The PDK used here is IHP SG13G2 with a modified .lib file: the timing, capacitance and power values were changed, while the .lef, .gds and wire RC files are unchanged. All results below are for the modified .lib, and differ from what the original PDK gives.

$ cat config.mk
export PLATFORM = ihp-sg13g2
export DESIGN_NAME = id_sequencer
export DESIGN_NICKNAME = d
export VERILOG_FILES = /design/src/rtl/id_sequencer.sv
export SDC_FILE = /design/constraint.sdc
export NUM_CORES = 1
export LEC_CHECK = 0
export BUFFER_PORTS_ARGS = -buffer_cell sg13g2_buf_1
export CAP_MARGIN = 20
export CORE_UTILIZATION = 45
export CTS_CLUSTER_DIAMETER = 40
export DETAILED_ROUTE_END_ITERATION = 7
export GPL_TIMING_DRIVEN = 0
export HOLD_SLACK_MARGIN = 0.05
export LIB_FILES = /design/modified/sg13g2_stdcell_typ_1p20V_25C.lib
export PLACE_DENSITY = 0.76
export REMOVE_ABC_BUFFERS = 1
export SYNTH_ARGS = -nofsm -noshare
export SYNTH_HDL_FRONTEND = slang
export SYNTH_SLANG_ARGS = --single-unit
$ cat constraint.sdc
create_clock -name CLK -period 1.5 [get_ports CLK]
set_input_delay 0.15 -clock CLK [delete_from_list [all_inputs] [get_ports CLK]]
set_output_delay 0.15 -clock CLK [all_outputs]
set_load 0.05 [all_outputs]
$ cat src/rtl/id_sequencer.sv
// id_sequencer: ID-stage register, opcode/immediate-select decode,
// load-use hazard detection and the ID/EX control register.
//
// Ports
//   CLK, RESET          rising-edge clock, async active-high reset
//   IF_INSTR, IF_VALID  fetched instruction and its valid flag
//   ID_READY            ID register accepts IF_INSTR this cycle
//   EX_STALL            downstream hold of the ID/EX register
//   FLUSH               taken branch/jump, kills ID and ID/EX
//   IMM_IN, IMM_SEL     ID instr[31:7] and immediate-select code
//   EX_VALID, EX_RD     ID/EX slot valid and its rd
//   EX_IS_LOAD          ID/EX instruction is a load
//   EX_IMM_USED         ID/EX instruction consumes an immediate
//   ILLEGAL             valid ID instruction has unsupported opcode
//   HAZARD              load-use stall active this cycle
//
// Build option: define LOAD_USE_STALL_EN to enable load-use stalls;
// otherwise HAZARD is tied low and no bubbles are inserted.
// Immediate-select codes fall back to local values when the shared
// encodings header has not already defined them.

`ifndef I_SIGNED_TYPE
`define I_SIGNED_TYPE 3'd0
`endif
`ifndef I_SHIFT_TYPE
`define I_SHIFT_TYPE 3'd1
`endif
`ifndef I_UNSIGNED_TYPE
`define I_UNSIGNED_TYPE 3'd2
`endif
`ifndef S_TYPE
`define S_TYPE 3'd3
`endif
`ifndef B_TYPE
`define B_TYPE 3'd4
`endif
`ifndef U_TYPE
`define U_TYPE 3'd5
`endif
`ifndef J_TYPE
`define J_TYPE 3'd6
`endif

module id_sequencer #(
   parameter logic [31:0] NOP_INSTR = 32'h00000013
) (
   input  logic        CLK,
   input  logic        RESET,
   input  logic [31:0] IF_INSTR,
   input  logic        IF_VALID,
   output logic        ID_READY,
   input  logic        EX_STALL,
   input  logic        FLUSH,
   output logic [24:0] IMM_IN,
   output logic [2:0]  IMM_SEL,
   output logic        EX_VALID,
   output logic [4:0]  EX_RD,
   output logic        EX_IS_LOAD,
   output logic        EX_IMM_USED,
   output logic        ILLEGAL,
   output logic        HAZARD
);

   localparam logic [6:0] OP_LUI    = 7'b0110111;
   localparam logic [6:0] OP_AUIPC  = 7'b0010111;
   localparam logic [6:0] OP_JAL    = 7'b1101111;
   localparam logic [6:0] OP_JALR   = 7'b1100111;
   localparam logic [6:0] OP_BRANCH = 7'b1100011;
   localparam logic [6:0] OP_LOAD   = 7'b0000011;
   localparam logic [6:0] OP_STORE  = 7'b0100011;
   localparam logic [6:0] OP_IMM    = 7'b0010011;
   localparam logic [6:0] OP_OP     = 7'b0110011;

   logic [31:0] id_instr;
   logic        id_valid;

   logic [6:0]  opcode;
   logic [2:0]  funct3;
   logic [4:0]  rd;
   logic        imm_used;
   logic        is_load;
   logic        known;

   assign opcode = id_instr[6:0];
   assign funct3 = id_instr[14:12];
   assign rd     = id_instr[11:7];

   always_comb begin
      IMM_SEL  = `I_SIGNED_TYPE;
      imm_used = 1'b1;
      is_load  = 1'b0;
      known    = 1'b1;
      case (opcode)
         OP_LUI, OP_AUIPC: IMM_SEL = `U_TYPE;
         OP_JAL:           IMM_SEL = `J_TYPE;
         OP_BRANCH:        IMM_SEL = `B_TYPE;
         OP_STORE:         IMM_SEL = `S_TYPE;
         OP_JALR:          IMM_SEL = `I_SIGNED_TYPE;
         OP_LOAD:          is_load = 1'b1;
         OP_IMM: begin
            case (funct3)
               3'b001, 3'b101: IMM_SEL = `I_SHIFT_TYPE;
               3'b011:         IMM_SEL = `I_UNSIGNED_TYPE;
               default:        IMM_SEL = `I_SIGNED_TYPE;
            endcase
         end
         OP_OP:            imm_used = 1'b0;
         default: begin
            imm_used = 1'b0;
            known    = 1'b0;
         end
      endcase
   end

   assign IMM_IN   = id_instr[31:7];
   assign ILLEGAL  = id_valid && !known;
   assign ID_READY = !HAZARD && !EX_STALL;

`ifdef LOAD_USE_STALL_EN
   logic [4:0] rs1;
   logic [4:0] rs2;
   logic       rs1_used;
   logic       rs2_used;
   logic       rs1_hit;
   logic       rs2_hit;

   assign rs1 = id_instr[19:15];
   assign rs2 = id_instr[24:20];

   assign rs1_used = !(opcode == OP_LUI ||
                       opcode == OP_AUIPC ||
                       opcode == OP_JAL);
   assign rs2_used = opcode == OP_BRANCH ||
                     opcode == OP_STORE ||
                     opcode == OP_OP;

   assign rs1_hit = rs1_used && (rs1 == EX_RD);
   assign rs2_hit = rs2_used && (rs2 == EX_RD);

   assign HAZARD = id_valid && EX_VALID && EX_IS_LOAD &&
                   (EX_RD != 5'd0) && (rs1_hit || rs2_hit);
`else
   assign HAZARD = 1'b0;
`endif

   // ID register: an idle ready cycle drops the valid bit but keeps
   // the word, so IMM_IN still reflects the last fetched instruction.
   always_ff @(posedge CLK or posedge RESET) begin
      if (RESET) begin
         id_instr <= NOP_INSTR;
         id_valid <= 1'b0;
      end else if (FLUSH) begin
         id_instr <= NOP_INSTR;
         id_valid <= 1'b0;
      end else if (ID_READY) begin
         if (IF_VALID) id_instr <= IF_INSTR;
         id_valid <= IF_VALID;
      end
   end

   // ID/EX register: a hazard advances a bubble while ID holds.
   always_ff @(posedge CLK or posedge RESET) begin
      if (RESET) begin
         EX_VALID    <= 1'b0;
         EX_RD       <= 5'd0;
         EX_IS_LOAD  <= 1'b0;
         EX_IMM_USED <= 1'b0;
      end else if (FLUSH) begin
         EX_VALID    <= 1'b0;
         EX_RD       <= 5'd0;
         EX_IS_LOAD  <= 1'b0;
         EX_IMM_USED <= 1'b0;
      end else if (!EX_STALL) begin
         EX_VALID    <= id_valid && !HAZARD;
         EX_RD       <= rd;
         EX_IS_LOAD  <= is_load;
         EX_IMM_USED <= imm_used;
      end
   end

endmodule

$ cat ihp-sg13g2_excerpts/config.mk
# Some lines of ihp-sg13g2/config.mk
# A value set with ?= is a default, which the design's own settings replace.
export DONT_USE_CELLS += \
sg13g2_lgcp_1 \
sg13g2_sighold \
sg13g2_slgcp_1 \
sg13g2_dfrbp_2
export CORE_MARGIN ?= 17.5
export PLACE_DENSITY ?= 0.65
export MIN_ROUTING_LAYER    ?= Metal2
export MAX_ROUTING_LAYER    ?= Metal5
$ cat ihp-sg13g2_excerpts/tech.lef
# Some lines of ihp-sg13g2/lef/sg13g2_tech.lef
LAYER Metal1
  TYPE ROUTING ;
  DIRECTION HORIZONTAL ;
  PITCH 0.42 ;
  WIDTH 0.16 ;
END Metal1
LAYER Metal2
  TYPE ROUTING ;
  DIRECTION VERTICAL ;
  PITCH 0.48 ;
  WIDTH 0.20 ;
END Metal2
LAYER Metal3
  TYPE ROUTING ;
  DIRECTION HORIZONTAL ;
  PITCH 0.42 ;
  WIDTH 0.20 ;
END Metal3
LAYER Metal4
  TYPE ROUTING ;
  DIRECTION VERTICAL ;
  PITCH 0.48 ;
  WIDTH 0.20 ;
END Metal4
LAYER Metal5
  TYPE ROUTING ;
  DIRECTION HORIZONTAL ;
  PITCH 0.42 ;
  WIDTH 0.20 ;
END Metal5
# Some lines of ihp-sg13g2/lef/sg13g2_stdcell.lef
SITE CoreSite
  CLASS CORE ;
  SIZE 0.48 BY 3.78 ;
END CoreSite
$ cat ihp-sg13g2_excerpts/setRC.tcl
# Some lines of ihp-sg13g2/setRC.tcl
# kohm/um and pF/um, for estimates until the routed wires are extracted.
set_layer_rc -layer Metal2 -resistance 2.53519E-03 -capacitance 1.69121E-04
set_layer_rc -layer Metal3 -resistance 1.54329E-03 -capacitance 1.82832E-04
set_layer_rc -layer Metal4 -resistance 6.31424E-04 -capacitance 1.66454E-04
set_layer_rc -layer Metal5 -resistance 6.84051E-04 -capacitance 8.57431E-05
set_wire_rc -signal -resistance 2.07259E-03 -capacitance 1.73072E-04
set_wire_rc -clock -resistance 2.48603E-03 -capacitance 1.44812E-04
$ cat ihp-sg13g2_excerpts/modified/cells.lib
/* modified .lib (not the original values) */
/* Excerpt of the modified library that the flow read. Cells: for some kinds of gate, the type with
   the most total area after synthesis (run 1). It also covers part of the worst setup path after
   layout (run 1). Delay tables are given for some arcs of that path, cut to the rows and columns
   near its slews and loads. Of an arc's conditions, only those that set its delay on the path are
   kept. The other tables are samples, cut to their first index points. Everything else is left out.
   */
/* /design/modified/sg13g2_stdcell_typ_1p20V_25C.lib (modified) */
library (sg13g2_stdcell_typ_1p20V_25C) {
  delay_model : table_lookup;
  capacitive_load_unit (1,pf);
  leakage_power_unit : "1pW";
  time_unit : "1ns";
  voltage_unit : "1V";
  nom_voltage : 1.2;
  power_lut_template (POWER_7x7ds1) {
    variable_1 : input_transition_time;
    variable_2 : total_output_net_capacitance;
  }
  lu_table_template (TIMING_DELAY_7x7ds1) {
    variable_1 : input_net_transition;
    variable_2 : total_output_net_capacitance;
  }
  power_lut_template (passive_POWER_7x1ds1) {
    variable_1 : input_transition_time;
  }
  cell (sg13g2_a221oi_1) {
    area : 14.5152;
    pin (Y) {
      direction : "output";
      function : "!((A1*A2)+(B1*B2)+C1)";
      timing () {
        related_pin : "A1";
        timing_sense : negative_unate;
        timing_type : combinational;
        when : "(A2 * B1 * !B2 * !C1)";
        cell_rise (TIMING_DELAY_7x7ds1) {
          index_1 ("0.0186, 0.0966");
          index_2 ("0.001, 0.0234");
          values ( \
            "0.105722, 0.304277", \
            "0.133786, 0.334422" \
          );
        }
      }
    }
    pin (A1) {
      direction : "input";
      capacitance : 0.00290722;
    }
    pin (A2) {
      direction : "input";
      capacitance : 0.00294242;
    }
    pin (B1) {
      direction : "input";
      capacitance : 0.00286604;
    }
    pin (B2) {
      direction : "input";
      capacitance : 0.00296018;
    }
    pin (C1) {
      direction : "input";
      capacitance : 0.00279878;
    }
  }
  cell (sg13g2_a22oi_1) {
    area : 10.8486;
    cell_leakage_power : 116.647;
    pin (Y) {
      direction : "output";
      function : "!((A1*A2)+(B1*B2))";
      internal_power () {
        related_pin : "B2";
        rise_power (POWER_7x7ds1) {
          index_1 ("0.0186, 0.0966");
          index_2 ("0.001, 0.0234, 0.039");
          values ( \
            "0.00329585, 0.00360707, 0.00359205", \
            "0.00295858, 0.00331908, 0.00339603" \
          );
        }
      }
    }
    pin (A1) {
      direction : "input";
      capacitance : 0.00304154;
    }
    pin (A2) {
      direction : "input";
      capacitance : 0.00303378;
    }
    pin (B1) {
      direction : "input";
      capacitance : 0.00297711;
    }
    pin (B2) {
      direction : "input";
      capacitance : 0.00295508;
    }
  }
  cell (sg13g2_and2_1) {
    area : 9.072;
    cell_leakage_power : 110.088;
    pin (X) {
      direction : "output";
      function : "(A*B)";
      timing () {
        related_pin : "A";
        timing_sense : positive_unate;
        timing_type : combinational;
        cell_rise (TIMING_DELAY_7x7ds1) {
          index_1 ("0.0186, 0.0966");
          index_2 ("0.001, 0.0234");
          values ( \
            "0.078894, 0.160748", \
            "0.1172, 0.200212" \
          );
        }
      }
    }
    pin (A) {
      direction : "input";
      capacitance : 0.00287309;
    }
    pin (B) {
      direction : "input";
      capacitance : 0.00286582;
    }
  }
  cell (sg13g2_buf_1) {
    area : 7.2576;
    cell_leakage_power : 47.4363;
    pin (X) {
      direction : "output";
      function : "A";
      internal_power () {
        related_pin : "A";
        rise_power (POWER_7x7ds1) {
          index_1 ("0.0186, 0.0966, 0.174");
          index_2 ("0.001, 0.0234, 0.039");
          values ( \
            "0.00548584, 0.00587944, 0.00586933", \
            "0.00522533, 0.00554795, 0.00562167", \
            "0.0052618, 0.00549847, 0.00550674" \
          );
        }
      }
    }
    pin (A) {
      direction : "input";
      capacitance : 0.0027387;
    }
  }
  cell (sg13g2_buf_4) {
    area : 14.5152;
    pin (X) {
      direction : "output";
      function : "A";
      timing () {
        related_pin : "A";
        timing_sense : positive_unate;
        timing_type : combinational;
        cell_rise (TIMING_DELAY_7x7ds1) {
          index_1 ("0.0186, 0.0966, 0.174, 0.3294");
          index_2 ("0.001, 0.0936, 0.156");
          values ( \
            "0.0992078, 0.205061, 0.266692", \
            "0.157587, 0.265096, 0.326406", \
            "0.198897, 0.309868, 0.370941", \
            "0.260422, 0.378906, 0.438434" \
          );
        }
      }
    }
    pin (A) {
      direction : "input";
      capacitance : 0.0044796;
    }
  }
  cell (sg13g2_buf_8) {
    area : 23.5872;
    pin (X) {
      direction : "output";
      function : "A";
      timing () {
        related_pin : "A";
        timing_sense : positive_unate;
        timing_type : combinational;
        cell_rise (TIMING_DELAY_7x7ds1) {
          index_1 ("0.0186, 0.0966");
          index_2 ("0.001, 0.1872");
          values ( \
            "0.0782186, 0.180195", \
            "0.13115, 0.234773" \
          );
        }
      }
    }
    pin (A) {
      direction : "input";
      capacitance : 0.0103646;
    }
  }
  cell (sg13g2_dfrbpq_1) {
    area : 48.9888;
    cell_leakage_power : 393.097;
    pin (Q) {
      direction : "output";
      function : "IQ";
    }
    pin (CLK) {
      direction : "input";
      capacitance : 0.00296356;
      internal_power () {
        rise_power (passive_POWER_7x1ds1) {
          index_1 ("0.0186, 0.0966, 0.174");
          values ( \
            "0.00905838, 0.00874161, 0.00876326" \
          );
        }
      }
    }
    pin (D) {
      direction : "input";
      capacitance : 0.00151899;
    }
    pin (RESET_B) {
      direction : "input";
      capacitance : 0.00544273;
    }
    ff (IQ,IQN) {
      clear : "RESET_B'";
      clocked_on : "CLK";
      next_state : "D";
    }
  }
  cell (sg13g2_dfrbpq_2) {
    area : 50.8032;
    pin (Q) {
      direction : "output";
      function : "IQ";
      timing () {
        related_pin : "CLK";
        timing_sense : non_unate;
        timing_type : rising_edge;
        cell_rise (TIMING_DELAY_7x7ds1) {
          index_1 ("0.0186, 0.0966");
          index_2 ("0.001, 0.0468, 0.078");
          values ( \
            "0.20265, 0.289486, 0.342193", \
            "0.248084, 0.33491, 0.387576" \
          );
        }
      }
    }
    pin (CLK) {
      direction : "input";
      capacitance : 0.00297359;
    }
    pin (D) {
      direction : "input";
      capacitance : 0.00152291;
    }
    pin (RESET_B) {
      direction : "input";
      capacitance : 0.00548987;
    }
    ff (IQ,IQN) {
      clear : "RESET_B'";
      clocked_on : "CLK";
      next_state : "D";
    }
  }
  cell (sg13g2_inv_1) {
    area : 5.4432;
    cell_leakage_power : 29.6115;
    pin (Y) {
      direction : "output";
      function : "!(A)";
      timing () {
        related_pin : "A";
        timing_sense : negative_unate;
        timing_type : combinational;
        cell_rise (TIMING_DELAY_7x7ds1) {
          index_1 ("0.0186, 0.0966");
          index_2 ("0.001, 0.0234");
          values ( \
            "0.0306414, 0.126496", \
            "0.0593518, 0.189795" \
          );
        }
      }
    }
    pin (A) {
      direction : "input";
      capacitance : 0.00329757;
    }
  }
  cell (sg13g2_mux2_1) {
    area : 18.144;
    cell_leakage_power : 115.779;
    pin (X) {
      direction : "output";
      function : "(!S*A0)+(S*A1)";
      timing () {
        related_pin : "S";
        timing_sense : negative_unate;
        timing_type : combinational;
        when : "(A0 * !A1)";
        cell_fall (TIMING_DELAY_7x7ds1) {
          index_1 ("0.0186, 0.0966");
          index_2 ("0.001, 0.0234, 0.039");
          values ( \
            "0.212069, 0.313167, 0.368441", \
            "0.263148, 0.364135, 0.419596" \
          );
        }
      }
    }
    pin (A0) {
      direction : "input";
      capacitance : 0.00291958;
    }
    pin (A1) {
      direction : "input";
      capacitance : 0.00302884;
    }
    pin (S) {
      direction : "input";
      capacitance : 0.00530283;
    }
  }
  cell (sg13g2_nand2_1) {
    area : 7.2576;
    cell_leakage_power : 37.373;
    pin (Y) {
      direction : "output";
      function : "!(A*B)";
      timing () {
        related_pin : "A";
        timing_sense : negative_unate;
        timing_type : combinational;
        cell_rise (TIMING_DELAY_7x7ds1) {
          index_1 ("0.0186, 0.0966, 0.174");
          index_2 ("0.001, 0.0234, 0.039");
          values ( \
            "0.0240811, 0.0920719, 0.137902", \
            "0.0463279, 0.137284, 0.184748", \
            "0.0574301, 0.173106, 0.22624" \
          );
        }
      }
    }
    pin (A) {
      direction : "input";
      capacitance : 0.00288593;
    }
    pin (B) {
      direction : "input";
      capacitance : 0.00297812;
    }
  }
  cell (sg13g2_nor2_1) {
    area : 7.2576;
    cell_leakage_power : 48.9249;
    pin (Y) {
      direction : "output";
      function : "!(A+B)";
      timing () {
        related_pin : "A";
        timing_sense : negative_unate;
        timing_type : combinational;
        cell_rise (TIMING_DELAY_7x7ds1) {
          index_1 ("0.0186, 0.0966");
          index_2 ("0.001, 0.0234");
          values ( \
            "0.0465622, 0.191938", \
            "0.0728278, 0.226484" \
          );
        }
      }
    }
    pin (A) {
      direction : "input";
      capacitance : 0.00310149;
    }
    pin (B) {
      direction : "input";
      capacitance : 0.00297744;
    }
  }
  cell (sg13g2_o21ai_1) {
    area : 9.072;
    cell_leakage_power : 97.5128;
    pin (Y) {
      direction : "output";
      function : "!((A1+A2)*B1)";
      timing () {
        related_pin : "A1";
        timing_sense : negative_unate;
        timing_type : combinational;
        cell_rise (TIMING_DELAY_7x7ds1) {
          index_1 ("0.0186, 0.0966");
          index_2 ("0.001, 0.0234, 0.039");
          values ( \
            "0.0681783, 0.2281, 0.337604", \
            "0.0972553, 0.261153, 0.370945" \
          );
        }
      }
    }
    pin (A1) {
      direction : "input";
      capacitance : 0.00306811;
    }
    pin (A2) {
      direction : "input";
      capacitance : 0.00303995;
    }
    pin (B1) {
      direction : "input";
      capacitance : 0.00292076;
    }
  }
  cell (sg13g2_or2_1) {
    area : 9.072;
    cell_leakage_power : 49.4048;
    pin (X) {
      direction : "output";
      function : "(A+B)";
      timing () {
        related_pin : "A";
        timing_sense : positive_unate;
        timing_type : combinational;
        cell_rise (TIMING_DELAY_7x7ds1) {
          index_1 ("0.0186, 0.0966");
          index_2 ("0.001, 0.0234, 0.039");
          values ( \
            "0.0496027, 0.10766, 0.145881", \
            "0.0823068, 0.140825, 0.179092" \
          );
        }
      }
    }
    pin (A) {
      direction : "input";
      capacitance : 0.00207375;
    }
    pin (B) {
      direction : "input";
      capacitance : 0.00192958;
    }
  }
  cell (sg13g2_tielo) {
    area : 7.2576;
    cell_leakage_power : 33.5518;
    pin (L_LO) {
      direction : "output";
      function : "0";
    }
  }
}
The following results are with the modified .lib, not the original.
# Yosys cells after proc, flatten, opt, wreduce, memory -nomap -nowiden

Index checks and enable logic that the tools add are counted.

Bits in writable memories: 0
Input bits: 37
Memories kept: 0
Bits in latches: 0
Flip-flop bits (word level): 41
Output and inout bits: 39
Logic and storage cells: 46
ROM bits: 0

Order comparisons: 0
Shifts and indexed selects: 0
Equality and inequality tests: 13
Div/mod/pow operators: 0
Reduce and logical (&&, ||, !) cells: 9
Add/sub/neg operators: 0
Multipliers: 0
Bitwise logic cells: 0
Mux-type cells: 18

Operators with widths:

| cell                                                   | count |
|---|---|
| 2-to-1 mux 32 bit                                      | 3 |
| == test 7 x 6 -> 1 bit (second input constant)         | 3 |
| == test 7 bit (second input constant)                  | 3 |
| case mux 3 bit (5 select lines)                        | 1 |
| == test 7 x 5 -> 1 bit (second input constant)         | 2 |
| 2-to-1 mux 1 bit                                       | 11 |
| 2-to-1 mux 5 bit                                       | 2 |
| OR reduction 9 bit                                     | 1 |
| OR reduction 8 bit                                     | 1 |
| == test 7 x 2 -> 1 bit (second input constant)         | 1 |
| case mux 2 bit (2 select lines)                        | 1 |
| OR reduction 2 bit                                     | 2 |
| == test 3 x 1 -> 1 bit (second input constant)         | 1 |
| == test 3 x 2 -> 1 bit (second input constant)         | 1 |
| == test 3 bit (second input constant)                  | 1 |
| zero test 1 bit                                        | 2 |
| inequality test 2 x 1 -> 1 bit (second input constant) | 1 |
| AND reduction 2 bit                                    | 1 |
| nonzero test 2 bit                                     | 1 |
| logical AND 1 bit                                      | 1 |

# Logic depth before layout (Yosys ltp)

Gate-level depths: netlist (run 1).

Depth in word-level cells: 5
Depth in mapped cells: 6
Gate-level depth less buffers: 4

# Worst setup path before layout (run 1)

No wires, ideal clock.

Path type: register -> output
Start: register id_instr[4]
End: output IMM_SEL[1]
Arrival: 1.217 ns
Path buffers: 0
Setup slack: 0.133 ns
Stages on the path, launching flop included: 5
Data required time: 1.350 ns
Path through: dfrbpq_1 -> and2_1 -> nand4_1 -> and2_1 -> nor3_1

Word-level cells in the longest chain between the ends: 3
Elaborated cells between the ends (all ways): 8
Classes of those cells: eq/ne (6); mux (1); reduce/logical (1)

RTL lines:

| element                                                          | RTL line | RTL |
|---|---|---|
| start: declaration                                               | 74       | `logic [31:0] id_instr;` |
| start signal: assignment                                         | 150      | `id_instr <= NOP_INSTR;` |
| start signal: assignment                                         | 153      | `id_instr <= NOP_INSTR;` |
| start signal: assignment                                         | 156      | `if (IF_VALID) id_instr <= IF_INSTR;` |
| == test 7 x 6 -> 1 bit or == test 7 x 5 -> 1 bit (tied branches) | 93       | `case (opcode)` |
| OR reduction 2 bit                                               | n/a      |  |
| case mux 3 bit (5 select lines) (*)                              | 93       |  |
| end: declaration                                                 | 55       | `output logic [2:0] IMM_SEL,` |

Every way passes the cells marked *; elsewhere a longest branch is shown, timed or not.

# Worst setup path after layout (run 1)

Start: register id_instr[2]
End: output ILLEGAL

Word-level cells in the longest chain between the ends: 5
Elaborated cells between the ends (all ways): 13
Classes of those cells: eq/ne (9); mux (1); reduce/logical (3)

RTL lines:

| element                                        | RTL line | RTL |
|---|---|---|
| == test 7 x 5 -> 1 bit (tied with other cells) | 93       |  |
| OR reduction 9 bit (no line) (*)               | n/a      |  |
| 2-to-1 mux 1 bit (*)                           | 93       |  |
| zero test 1 bit (*)                            | 116      | `assign ILLEGAL = id_valid && !known;` |
| logical AND 1 bit (*)                          | 116      |  |
| end: declaration                               | 60       | `output logic ILLEGAL,` |

Marked as above.

# Cells and area after synthesis (run 1), for the excerpt's cell types

Cells by type:

| cell type       | count | area of all instances (sq um) |
|---|---|---|
| dfrbpq_1        | 41    | 2008.5 |
| a22oi_1         | 32    | 347.2 |
| buf_1           | 28    | 203.2 |
| inv_1           | 35    | 190.5 |
| nand2_1         | 16    | 116.1 |
| buf_4           | 4     | 58.1 |
| buf_8           | 2     | 47.2 |
| o21ai_1         | 5     | 45.4 |
| nor2_1          | 5     | 36.3 |
| a221oi_1        | 2     | 29.0 |
| or2_1           | 3     | 27.2 |
| and2_1          | 2     | 18.1 |
| mux2_1          | 1     | 18.1 |
| tielo           | 1     | 7.3 |
| other types (7) | 23    | 219.5 |
| total           | 200   | 3371.8 |

# Cell delays on the worst setup path of the routed design (run 1)

Loads are pin plus wire capacitance. Wire resistance can move a delay away from a plain table lookup.

Path type: register -> output
Clock arrival at the launching flip-flop: 0.3500 ns

Arc by arc:

| cell type | pins     | transitions  | input wire delay (ns) | input transition (ns) | output load (pF) | arc delay (ns) | output arrival (ns) |
|---|---|---|---|---|---|---|---|
| dfrbpq_2  | CLK -> Q | rise -> rise | 0.0000                | 0.0676                | 0.0154           | 0.2583         | 0.6083 |
| buf_8     | A -> X   | rise -> rise | 0.0002                | 0.0535                | 0.0312           | 0.1184         | 0.7269 |
| mux2_1    | S -> X   | rise -> fall | 0.0005                | 0.0414                | 0.0071           | 0.2546         | 0.9820 |
| a221oi_1  | A1 -> Y  | fall -> rise | 0.0000                | 0.0711                | 0.0071           | 0.1789         | 1.1609 |
| buf_4     | A -> X   | rise -> rise | 0.0001                | 0.1535                | 0.0535           | 0.2498         | 1.4109 |

Arrival: 1.4117 ns
Data required time: 1.3500 ns
Setup slack: -0.0617 ns

The following results are with the modified .lib, not the original.
==> results of run 1 <==
state kept, by name, summed over array words and instances, names as in the netlist:
| register | cells |
|---|---|
| id_instr | 32 |
| EX_RD | 5 |
| EX_IMM_USED | 1 |
| EX_IS_LOAD | 1 |
| EX_VALID | 1 |
| id_valid | 1 |
per-stage QoR:
| step | hold WS, ns | instances | TNS, ns | total power, mW | area [um^2] |
|---|---|---|---|---|---|
| 6_report | 0.0477 | 316 | -0.138 | 2.13 | 4600 |
| 5_1_grt | 0.0618 | 316 | -0.571 | 2.22 | 4600 |
| 2_1_floorplan | 0.210 | 166 | -3.91 | 1.44 | 3060 |
| 3_5_place_dp | 0.329 | 261 | -5.07 | 1.52 | 3750 |
| 4_1_cts | 0.0506 | 314 | -0.0725 | 2.13 | 4560 |
| 3_3_place_gp | 0.315 | 240 | -42.11 | 1.50 | 3600 |
final cells by class:
class                   instances  area [um^2]
clock buffers                  16          194
repair buffers                134         1320
tie cells                       1         7.26
inverters                      35          191
fillers                       360         2550
flip-flops and latches         41         2010
multi-input cells              89          871
layout by cell type, fill, tap and decap left out, drive strengths merged:
master / Yosys / final
a21oi: 10 / 10
a221oi: 2 / 2
a22oi: 32 / 32
and2: 2 / 2
buf: 34 / 119
dfrbpq: 41 / 41
dlygate4sd3: 0 / 31
inv: 35 / 35
mux2: 1 / 1
nand2: 16 / 16
nand2b: 2 / 2
nand4: 1 / 1
nor2: 5 / 5
nor2b: 5 / 5
nor3: 4 / 4
nor4: 1 / 1
o21ai: 5 / 5
or2: 3 / 3
tielo: 1 / 1
critical path, delay by kind of cell, from the launching register on:
kind	cells	cell delay, ns
AO/OA/AOI/OAI	1	0.18
flip-flops	1	0.26
multiplexers	1	0.25
buffers and inverters	2	0.37
Yosys cell counts:
master	count
sg13g2_dfrbpq_1	41
sg13g2_inv_1	35
sg13g2_a22oi_1	32
sg13g2_buf_1	28
sg13g2_nand2_1	16
sg13g2_a21oi_1	10
sg13g2_nor2_1	5
sg13g2_o21ai_1	5
sg13g2_buf_4	4
sg13g2_nor3_1	4
sg13g2_nor2b_1	3
sg13g2_or2_1	3
sg13g2_a221oi_1	2
sg13g2_and2_1	2
sg13g2_buf_8	2
sg13g2_nand2b_1	2
sg13g2_nor2b_2	2
sg13g2_mux2_1	1
sg13g2_nand4_1	1
sg13g2_nor4_1	1
sg13g2_tielo	1
logic make-up (layout without fill, tap and decap cells):
group / after synthesis / after routing
DFF: 41 / 41
and+or+nand+nor: 39 / 39
AOI/OAI and AO/OA: 49 / 49
buffers and inverters: 69 / 185
muxes: 1 / 1
other: 1 / 1
final timing paths:
path                           endpoint    startpoint  slack (ns)  cells past startpoint
min reg2reg                 id_instr[1]   id_instr[1]        0.35                      2
min in group asynchronous   id_instr[4]         RESET        0.36                      3
max in group asynchronous  id_instr[17]         RESET        0.51                      4
max                             ILLEGAL   id_instr[2]       -0.06                      4
min                        id_instr[13]  IF_INSTR[13]        0.05                      3
max reg2reg                 EX_IMM_USED   id_instr[2]        0.25                      6
power by group:
part	internal [mW]	switching (mW)
Combinational	0.118	0.175
Sequential	1.25	0.0202
Clock	0.295	0.276
Total	1.66	0.471
repair_timing:
action	in CTS	in global routing
gates cloned	0	0
pin swaps	3	1
hold endpoints to repair	31	0
resized for setup	14	7
setup buffers	6	2
hold buffers	31	0
endpoints found under the setup margin	4	20
metal layers:
layer	vias up	GRT usage	share of wire
Metal5	-	0	0
Metal4	0	0	0.033
Metal3	49	0.108	0.40
Metal2	781	0.213	0.57
Metal1	895	-	-
==> impl_metrics.prom, run 1 <==
# TYPE chip_impl_metric gauge
chip_impl_info{name="result_of_the_run",value="complete, but fails checks"} 1
chip_impl_info{name="violations",value="setup timing"} 1
chip_impl_metric{name="worst_skew_pair.late_latency",unit="ns"} 0.35
chip_impl_metric{name="postLayoutSetupSlackWorst",unit="ns"} -0.0617
chip_impl_info{name="dominant_combinational_cell_family_by_area_after_synthesis",value="compound AO/OA/AOI/OAI gates"} 1
chip_impl_metric{name="yosys_warnings",unit=""} 1
chip_impl_metric{name="tritoncts_num_sinks",unit=""} 41
chip_impl_metric{name="antenna_found_initial",unit=""} 0
chip_impl_metric{name="die_footprint",unit="um^2"} 14800
chip_impl_metric{name="die_h",unit="um"} 122
chip_impl_metric{name="metal3RoutedLength",unit="mm"} 3.14
chip_impl_metric{name="irDropWorstVdd",unit="uV"} 5220
chip_impl_metric{name="post-place-ws",unit="ns"} -0.341
chip_impl_metric{name="number_of_i_o_port_buffers",unit=""} 74
chip_impl_metric{name="setup_viol",unit=""} 3
chip_impl_metric{name="peak_freq",unit="GHz"} 0.640
chip_impl_metric{name="dr.pass1.iters",unit=""} 4
chip_impl_metric{name="power_dens_cells",unit="nW/um^2"} 464
chip_impl_metric{name="detailroute.via_count",unit=""} 1725
chip_impl_info{name="worstPathCellList",value="buf_8 -> mux2_1 -> a221oi_1 -> buf_4"} 1
chip_impl_info{name="worst_setup_path_end_kind",value="primary output"} 1
chip_impl_info{name="cts_tree",value="done"} 1
chip_impl_metric{name="die_width",unit="um"} 122
chip_impl_metric{name="largest_net_degree_at_the_start_of_global_routing",unit=""} 9
chip_impl_metric{name="detail-route-antenna-nets",unit=""} 0
chip_impl_metric{name="finalMaxSlewViolations",unit=""} 0
chip_impl_metric{name="drt-initial-drc-count",unit=""} 110
chip_impl_metric{name="metal4_length",unit="um"} 260
chip_impl_metric{name="detailed_place_hpwl",unit="mm"} 5.53
chip_impl_metric{name="timing.critical_path.required",unit="ns"} 1.35
chip_impl_metric{name="number_of_global_route_vias_before_repair",unit=""} 1792
chip_impl_metric{name="mean_routed_wirelength_per_cell",unit="um"} 25.0
chip_impl_metric{name="post_drt_via_cell_ratio",unit=""} 5.46
chip_impl_info{name="synth_area_leader_cell",value="sg13g2_dfrbpq_1"} 1
chip_impl_metric{name="final_layout_size_suffix_gt1_frac",unit=""} 0.104
chip_impl_metric{name="num_io_pins",unit=""} 76
chip_impl_metric{name="synth.distinct_cells",unit=""} 21
chip_impl_metric{name="highest_cell_delay_on_the_worst_timing_path",unit="ns"} 0.26
chip_impl_metric{name="synthXorXnorAreaFrac",unit=""} 0
chip_impl_metric{name="finish.utilization",unit=""} 0.643
chip_impl_metric{name="clock-skew-final",unit="ns"} 0.0115
chip_impl_metric{name="synth-compound-area-share",unit=""} 0.152
chip_impl_metric{name="worstMarginPinSlew",unit="ns"} 0.361
chip_impl_metric{name="cts_buffer_depth",unit=""} 2
chip_impl_metric{name="synthMuxAreaShare",unit=""} 0.00538
chip_impl_info{name="critical_path.slowest_cell",value="sg13g2_dfrbpq_2"} 1
chip_impl_info{name="cp-start-kind",value="flop"} 1
chip_impl_metric{name="post_synthesis_cell_area",unit="um^2"} 3370
chip_impl_info{name="critPathKind",value="flop to primary output"} 1
chip_impl_info{name="synth.top_cells.by_area",value="sg13g2_dfrbpq_1, sg13g2_a22oi_1, sg13g2_buf_1"} 1
chip_impl_metric{name="finalWirelength",unit="mm"} 7.90
chip_impl_metric{name="yosysTopAreaCellShare",unit=""} 0.596
chip_impl_metric{name="clock_slew_at_the_register_clock_pins_of_the_worst_setup_and_hold_paths",unit="ns"} 0.07
chip_impl_metric{name="period_minus_slack",unit="ns"} 1.56
chip_impl_metric{name="fanout_violations",unit=""} 0
chip_impl_metric{name="post_synth_and_or_nand_nor_area_fraction",unit=""} 0.0969
chip_impl_info{name="setup_repair_after_global_routing_missed_its_margin",value="yes"} 1
chip_impl_metric{name="nets",unit=""} 348
chip_impl_metric{name="gpl.final_weighted_congestion",unit=""} 0.519
chip_impl_metric{name="globalRoute.totalOverflow",unit=""} 0
chip_impl_metric{name="postSynthRegisterBits",unit=""} 41
chip_impl_metric{name="synthesis.instances",unit=""} 200
chip_impl_info{name="clock_tree_root",value="sg13g2_buf_4"} 1
chip_impl_metric{name="htree_num_levels",unit=""} 3
chip_impl_info{name="timing.hold.worst.class",value="input port to flop"} 1
chip_impl_metric{name="grt_pass1_wl",unit="mm"} 12.1
chip_impl_metric{name="cellLeakagePower",unit="nW"} 111
chip_impl_metric{name="timing.max_slew.rel_slack",unit=""} 0.856
chip_impl_metric{name="hold_violations",unit=""} 0
chip_impl_metric{name="timing.critical_path.fanout_max",unit=""} 7
chip_impl_metric{name="initial_utilization",unit=""} 0.472
chip_impl_metric{name="critical_path_arrival",unit="ns"} 1.41
chip_impl_metric{name="global_route.usage.total",unit=""} 0.0769
chip_impl_metric{name="numCtsBuffers",unit=""} 9
chip_impl_metric{name="number_of_design_rule_violations_left_after_detail_routing",unit=""} 0
chip_impl_metric{name="synth_sequential_area_ratio",unit=""} 0.596
chip_impl_metric{name="insertedDiodeCount",unit=""} 0
chip_impl_metric{name="layout_overhead_on_the_synthesized_area",unit="%"} 36.3
chip_impl_metric{name="drv.max_cap_violation_count",unit=""} 0
chip_impl_metric{name="min_period_over_period",unit=""} 1.04
chip_impl_metric{name="placementRows",unit=""} 22
chip_impl_metric{name="n_tap_cell",unit=""} 0
chip_impl_metric{name="route.layer.metal2.wl",unit="mm"} 4.50
chip_impl_metric{name="synthesis.area_per_instance",unit="um^2"} 16.9
chip_impl_metric{name="floorplan.core_area",unit="um^2"} 7150
Note: power is estimated with default switching activity, not from simulation.
==> run 2: changes to the inputs <==
- PLACE_DENSITY: 0.76 -> 0.73
- clock period: 1.5 -> 1.6 ns (I/O delays scaled with it)
The following results are with the modified .lib, not the original.
==> run 2 against run 1 <==
Net effect: the flow now finishes without violations; highest routed layer unchanged; flip-flop and latch count stayed put; critical path depth stayed put; non-clock buffer count is 1 higher; clock skew hardly changed; critical endpoint unchanged; clock power is 8.9% lower; die area stayed put; first-iteration DRC count is 20% higher; via count is 0.23% lower.
==> impl_metrics.prom, run 2 (synthesized netlist as in run 1, its figures left out) <==
# TYPE chip_impl_metric gauge
chip_impl_info{name="layout.cells.most_common",value="sg13g2_buf_1"} 1
chip_impl_metric{name="placed_cell_areas",unit="um^2"} 3770
chip_impl_info{name="rr_startpoint",value="id_instr[0]"} 1
chip_impl_metric{name="nets",unit=""} 349
chip_impl_metric{name="gpl.final_weighted_congestion",unit=""} 0.519
chip_impl_metric{name="layout_overhead_on_the_synthesized_area",unit="%"} 35.9
chip_impl_metric{name="fanout_violations",unit=""} 0
chip_impl_metric{name="power_dens_cells",unit="nW/um^2"} 432
chip_impl_metric{name="setup.reg_to_reg.worst_slack",unit="ns"} 0.55
chip_impl_info{name="clock_tree_root",value="sg13g2_buf_4"} 1
chip_impl_metric{name="drv.max_cap_violation_count",unit=""} 0
chip_impl_metric{name="setup_viol",unit=""} 0
chip_impl_metric{name="fin_area",unit="um^2"} 4580
chip_impl_metric{name="largest_net_degree_at_the_start_of_global_routing",unit=""} 9
chip_impl_info{name="result_of_the_run",value="completed"} 1
chip_impl_info{name="reg_top3",value="id_instr: 32 flops, EX_RD: 5 flops"} 1
chip_impl_info{name="critPathKind",value="flop to primary output"} 1
chip_impl_metric{name="period_minus_slack",unit="ns"} 1.59
chip_impl_metric{name="die_footprint",unit="um^2"} 14800
chip_impl_metric{name="hold_slack",unit="ns"} 0.0839
chip_impl_info{name="crit_start",value="id_instr[2]"} 1
chip_impl_metric{name="totalNegativeSetupSlack",unit="ns"} 0
chip_impl_metric{name="detailed_place_hpwl",unit="mm"} 5.31
chip_impl_metric{name="final_layout_size_suffix_gt1_frac",unit=""} 0.0915
chip_impl_metric{name="global_route.usage.total",unit=""} 0.0721
chip_impl_metric{name="irDropWorstVdd",unit="uV"} 4750
chip_impl_info{name="setup_repair_after_global_routing_missed_its_margin",value="yes"} 1
chip_impl_metric{name="placementRows",unit=""} 22
chip_impl_metric{name="detailroute.via_count",unit=""} 1721
chip_impl_metric{name="htree_num_levels",unit=""} 3
chip_impl_info{name="register_ranked_first_by_flip_flop_count",value="id_instr"} 1
chip_impl_metric{name="antenna_found_initial",unit=""} 0
chip_impl_metric{name="timing.critical_path.required",unit="ns"} 1.44
chip_impl_metric{name="grt_pass1_wl",unit="mm"} 11.6
chip_impl_info{name="worst_hold_startpoint",value="IF_INSTR[19]"} 1
chip_impl_info{name="cp-start-kind",value="flop"} 1
chip_impl_metric{name="finalWirelength",unit="mm"} 7.70
chip_impl_metric{name="insertedDiodeCount",unit=""} 0
chip_impl_metric{name="post_drt_via_cell_ratio",unit=""} 5.43
chip_impl_metric{name="timing.critical_path.fanout_max",unit=""} 8
chip_impl_info{name="most-common-layout-cells",value="sg13g2_buf_1, sg13g2_dfrbpq_1, sg13g2_inv_1"} 1
chip_impl_metric{name="worst_skew_pair.late_latency",unit="ns"} 0.35
chip_impl_metric{name="number_of_i_o_port_buffers",unit=""} 74
chip_impl_metric{name="detail-route-antenna-nets",unit=""} 0
chip_impl_metric{name="die_width",unit="um"} 122
chip_impl_metric{name="number_of_global_route_vias_before_repair",unit=""} 1720
chip_impl_metric{name="min_period_over_period",unit=""} 0.991
chip_impl_metric{name="numCtsBuffers",unit=""} 9
chip_impl_metric{name="floorplan.core_area",unit="um^2"} 7150
chip_impl_metric{name="drt-initial-drc-count",unit=""} 132
chip_impl_metric{name="initial_utilization",unit=""} 0.472
chip_impl_metric{name="n_tap_cell",unit=""} 0
chip_impl_metric{name="fill_cells",unit=""} 364
chip_impl_metric{name="largest_register_ffs",unit=""} 32
chip_impl_metric{name="mean_routed_wirelength_per_cell",unit="um"} 24.3
chip_impl_metric{name="number_of_design_rule_violations_left_after_detail_routing",unit=""} 0
chip_impl_info{name="cts_tree",value="done"} 1
chip_impl_metric{name="die_h",unit="um"} 122
chip_impl_metric{name="num_io_pins",unit=""} 76
chip_impl_metric{name="finish.utilization",unit=""} 0.642
chip_impl_metric{name="clock_slew_at_the_register_clock_pins_of_the_worst_setup_and_hold_paths",unit="ns"} 0.06
chip_impl_metric{name="cellLeakagePower",unit="nW"} 111
chip_impl_info{name="worst_setup_path_end_kind",value="primary output"} 1
chip_impl_metric{name="final_cells",unit=""} 317
chip_impl_metric{name="finalMaxSlewViolations",unit=""} 0
chip_impl_metric{name="numPlacedInstances",unit=""} 263
chip_impl_metric{name="peak_freq",unit="GHz"} 0.630
chip_impl_metric{name="tritoncts_num_sinks",unit=""} 41
chip_impl_info{name="timing.hold.worst.class",value="input port to flop"} 1
chip_impl_metric{name="dr.pass1.iters",unit=""} 4
chip_impl_metric{name="globalRoute.totalOverflow",unit=""} 0
chip_impl_metric{name="clock-skew-final",unit="ns"} 0.0114
chip_impl_metric{name="hold_violations",unit=""} 0
chip_impl_metric{name="cts_buffer_depth",unit=""} 2
chip_impl_metric{name="timing.max_slew.rel_slack",unit=""} 0.856
chip_impl_metric{name="critical_path_arrival",unit="ns"} 1.43
chip_impl_metric{name="worstMarginPinSlew",unit="ns"} 0.362
[run 2: per-layer routing]
metal	routed length [um]	global-route usage	vias up
Metal5	0	0	-
Metal4	306	0	0
Metal3	3110	0.103	58
Metal2	4280	0.197	769
Metal1	-	-	894
[run 2: layout make-up]
class | count | area (um^2) | share of cell area
Clock buffer | 16 | 194 | 0.0423
Tie cell | 1 | 7.26 | 0.00158
Sequential cell | 41 | 2010 | 0.439
Multi-Input combinational cell | 89 | 867 | 0.189
Inverter | 35 | 192 | 0.0419
Timing Repair Buffer | 135 | 1310 | 0.286
[run 2: power breakdown]
part | switching [mW] | internal [mW]
clock | 0.243 | 0.276
sequential | 0.0187 | 1.17
combinational | 0.163 | 0.108
[run 2: metrics by stage]
step           power [mW]  setup slack (ns)
2_1_floorplan        1.35          -0.00546
3_3_place_gp         1.41            -0.553
3_5_place_dp         1.43            -0.108
4_1_cts              1.98           0.00844
5_1_grt              2.06           -0.0883
6_report             1.98            0.0138
[run 2: timing repair]
item                                    CTS  global route
hold buffers                             30             1
resized for setup                        12             4
pin swaps                                 1             3
endpoints found under the hold margin    30             1
setup buffers                             0             7
endpoints found under the setup margin    3             4
[run 2: worst paths after layout]
kind / to / cells past startpoint
max in group asynchronous: EX_IS_LOAD / 4
worst min register to register: id_instr[1] / 2
worst min-delay path: id_instr[19] / 3
min in group asynchronous: id_instr[31] / 3
worst max register to register: EX_IMM_USED / 4
worst max-delay path: ILLEGAL / 4
[run 2: worst max-delay path, cell delays in order, from the launching register on]
cell and delay (ns):
sg13g2_dfrbpq_2 0.25, sg13g2_buf_8 0.12, sg13g2_mux2_1 0.26, sg13g2_a221oi_1 0.20, sg13g2_buf_4 0.25
==> run 3: changes to the inputs <==
- clock period: 1.6 -> 2.1 ns (I/O delays scaled with it)
The following results are with the modified .lib, not the original.
==> run 3 against run 2 <==
Net effect: clock power fell by 24%; cell area shrank 13%; wire length is 13% lower; critical path depth is the same; clock skew down 0.0048 ns; via count decreased by 13%; largest power group unchanged.
==> impl_metrics.prom, run 3 (synthesized netlist as in run 1, its figures left out) <==
# TYPE chip_impl_metric gauge
chip_impl_info{name="result_of_the_run",value="completed"} 1
chip_impl_metric{name="mean_routed_wirelength_per_cell",unit="um"} 23.7
chip_impl_metric{name="clock_slew_at_the_register_clock_pins_of_the_worst_setup_and_hold_paths",unit="ns"} 0.06
chip_impl_metric{name="floorplan.core_area",unit="um^2"} 7150
chip_impl_metric{name="fin_area",unit="um^2"} 4010
chip_impl_metric{name="final_cells",unit=""} 282
chip_impl_metric{name="initial_utilization",unit=""} 0.472
chip_impl_metric{name="insertedDiodeCount",unit=""} 0
chip_impl_metric{name="postCtsSetupRepairBufs",unit=""} 0
chip_impl_info{name="critical_path.slowest_cell",value="sg13g2_mux2_1"} 1
chip_impl_metric{name="gpl.final_weighted_congestion",unit=""} 0.519
chip_impl_info{name="layout.cells.most_common",value="sg13g2_buf_1"} 1
chip_impl_metric{name="timing.max_slew.rel_slack",unit=""} 0.862
chip_impl_info{name="most-common-layout-cells",value="sg13g2_buf_1, sg13g2_dfrbpq_1, sg13g2_inv_1"} 1
chip_impl_metric{name="die_width",unit="um"} 122
chip_impl_metric{name="min_period_over_period",unit=""} 0.905
chip_impl_metric{name="nets",unit=""} 314
chip_impl_metric{name="placed_cell_areas",unit="um^2"} 3770
chip_impl_metric{name="detailed_place_hpwl",unit="mm"} 5.31
chip_impl_info{name="clock_tree_root",value="sg13g2_buf_4"} 1
chip_impl_metric{name="hold_violations",unit=""} 0
chip_impl_metric{name="die_h",unit="um"} 122
chip_impl_info{name="cp-start-kind",value="flop"} 1
chip_impl_metric{name="n_tap_cell",unit=""} 0
chip_impl_info{name="reg_top3",value="id_instr: 32 flops, EX_RD: 5 flops"} 1
chip_impl_metric{name="placementRows",unit=""} 22
chip_impl_metric{name="worstPathBufferInverterCount",unit=""} 2
chip_impl_metric{name="timing.critical_path.fanout_max",unit=""} 8
chip_impl_metric{name="largest_register_ffs",unit=""} 32
chip_impl_metric{name="drt-initial-drc-count",unit=""} 59
chip_impl_metric{name="finalMaxSlewViolations",unit=""} 0
chip_impl_metric{name="die_footprint",unit="um^2"} 14800
chip_impl_metric{name="cts_buffer_depth",unit=""} 2
chip_impl_metric{name="critical_path_arrival",unit="ns"} 1.69
chip_impl_metric{name="cellLeakagePower",unit="nW"} 125
chip_impl_info{name="register_ranked_first_by_flip_flop_count",value="id_instr"} 1
chip_impl_metric{name="antenna_found_initial",unit=""} 0
chip_impl_metric{name="global_route.usage.total",unit=""} 0.0643
chip_impl_metric{name="worst_skew_pair.late_latency",unit="ns"} 0.34
chip_impl_info{name="worstPathCellList",value="buf_1 -> mux2_1 -> a221oi_1 -> buf_1"} 1
chip_impl_metric{name="peak_freq",unit="GHz"} 0.526
chip_impl_metric{name="number_of_design_rule_violations_left_after_detail_routing",unit=""} 0
chip_impl_metric{name="metal4_length",unit="um"} 46
chip_impl_metric{name="number_of_global_route_vias_before_repair",unit=""} 1603
chip_impl_metric{name="post_cts_resize_count",unit=""} 0
chip_impl_metric{name="globalRoute.totalOverflow",unit=""} 0
chip_impl_metric{name="numCtsBuffers",unit=""} 9
chip_impl_metric{name="irDropWorstVdd",unit="uV"} 3260
chip_impl_info{name="worst_setup_path_end_kind",value="primary output"} 1
chip_impl_metric{name="drv.max_cap_violation_count",unit=""} 0
chip_impl_metric{name="tritoncts_num_sinks",unit=""} 41
chip_impl_metric{name="num_io_pins",unit=""} 76
chip_impl_metric{name="highest_cell_delay_on_the_worst_timing_path",unit="ns"} 0.34
chip_impl_info{name="critical-path-top-delay-family",value="buffers and inverters"} 1
chip_impl_metric{name="post_drt_via_cell_ratio",unit=""} 5.28
chip_impl_metric{name="detailroute.via_count",unit=""} 1489
chip_impl_metric{name="postCtsHoldBufs",unit=""} 3
chip_impl_metric{name="metal3RoutedLength",unit="mm"} 2.88
chip_impl_info{name="cts_tree",value="done"} 1
chip_impl_metric{name="grt_pass1_wl",unit="mm"} 10.4
chip_impl_metric{name="numPlacedInstances",unit=""} 263
chip_impl_metric{name="finalWirelength",unit="mm"} 6.67
chip_impl_metric{name="layout_overhead_on_the_synthesized_area",unit="%"} 18.9
chip_impl_metric{name="dr.pass1.iters",unit=""} 4
chip_impl_metric{name="largest_net_degree_at_the_start_of_global_routing",unit=""} 9
chip_impl_metric{name="fanout_violations",unit=""} 0
chip_impl_info{name="setup_repair_after_global_routing_missed_its_margin",value="no"} 1
chip_impl_metric{name="fill_cells",unit=""} 407
chip_impl_metric{name="detail-route-antenna-nets",unit=""} 0
chip_impl_metric{name="clock-skew-final",unit="ns"} 0.00656
chip_impl_metric{name="worstMarginPinSlew",unit="ns"} 0.347
chip_impl_info{name="critPathKind",value="flop to primary output"} 1
chip_impl_info{name="timing.hold.worst.class",value="input port to flop"} 1
chip_impl_metric{name="route.layer.metal2.wl",unit="mm"} 3.75
chip_impl_metric{name="htree_num_levels",unit=""} 3
chip_impl_metric{name="power_dens_cells",unit="nW/um^2"} 366
chip_impl_metric{name="total_power",unit="mW"} 1.47
chip_impl_metric{name="final_layout_size_suffix_gt1_frac",unit=""} 0.0638
chip_impl_metric{name="finish.utilization",unit=""} 0.561
chip_impl_metric{name="setup_viol",unit=""} 0
chip_impl_metric{name="number_of_i_o_port_buffers",unit=""} 74
chip_impl_metric{name="period_minus_slack",unit="ns"} 1.90
chip_impl_metric{name="timing.critical_path.required",unit="ns"} 1.89
chip_impl_info{name="crit_top_cell",value="sg13g2_buf_1"} 1
==> run 3: cell types whose count changed in the layout (fill, tap and decap cells not counted), moves of 2 or more <==
cell / previous run / this run
sg13g2_buf_4: 11 / 9
sg13g2_buf_1: 99 / 97
sg13g2_dfrbpq_1: 38 / 41
sg13g2_buf_8: 2 / 0
sg13g2_dfrbpq_2: 3 / 0
sg13g2_dlygate4sd3_1: 31 / 3
==> run 3: tightest hold or removal path, stage by stage <==
cell	delay [ns]
sg13g2_buf_1	0.07
sg13g2_a22oi_1	0.06
sg13g2_inv_1	0.05
==> run 3: final timing paths <==
path | start | endpoint | slack, ns | cells past startpoint
hold reg to reg | id_instr[1] | id_instr[1] | 0.34 | 2
hold / removal | IF_INSTR[28] | id_instr[28] | 0.09 | 3
min in group asynchronous | RESET | id_instr[31] | 0.37 | 3
max in group asynchronous | RESET | EX_IS_LOAD | 1.19 | 4
setup / recovery | id_instr[2] | ILLEGAL | 0.20 | 4
setup reg to reg | id_instr[2] | EX_IMM_USED | 0.89 | 4
==> run 3: report_power, final <==
group / switching, mW / internal, mW
Sequential: 0.0139 / 0.893
Clock: 0.183 / 0.211
Combinational: 0.115 / 0.0517
Total: 0.311 / 1.15
==> run 3: layout make-up <==
type,count,area (um^2),share of cell area
tie,1,7.26,0.00181
sequential,41,2010,0.501
inverter,35,191,0.0475
timing repair buffer,100,753,0.188
multi-input combinational,89,858,0.214
clock buffer,16,194,0.0484
==> run 3: routing by layer <==
| layer | part of all wire | track usage |
|---|---|---|
| Metal2 | 0.56 | 0.166 |
| Metal3 | 0.43 | 0.0992 |
| Metal4 | 0.0069 | 0 |
| Metal5 | 0 | 0 |
==> run 3: metrics by stage <==
step | setup WS, ns | hold slack (ns) | setup TNS, ns
2_1_floorplan | 0.445 | 0.270 | 0
3_3_place_gp | -0.103 | 0.316 | -2.79
3_5_place_dp | 0.342 | 0.323 | 0
4_1_cts | 0.205 | 0.0734 | 0
5_1_grt | 0.0877 | 0.0515 | 0
6_report | 0.199 | 0.0860 | 0
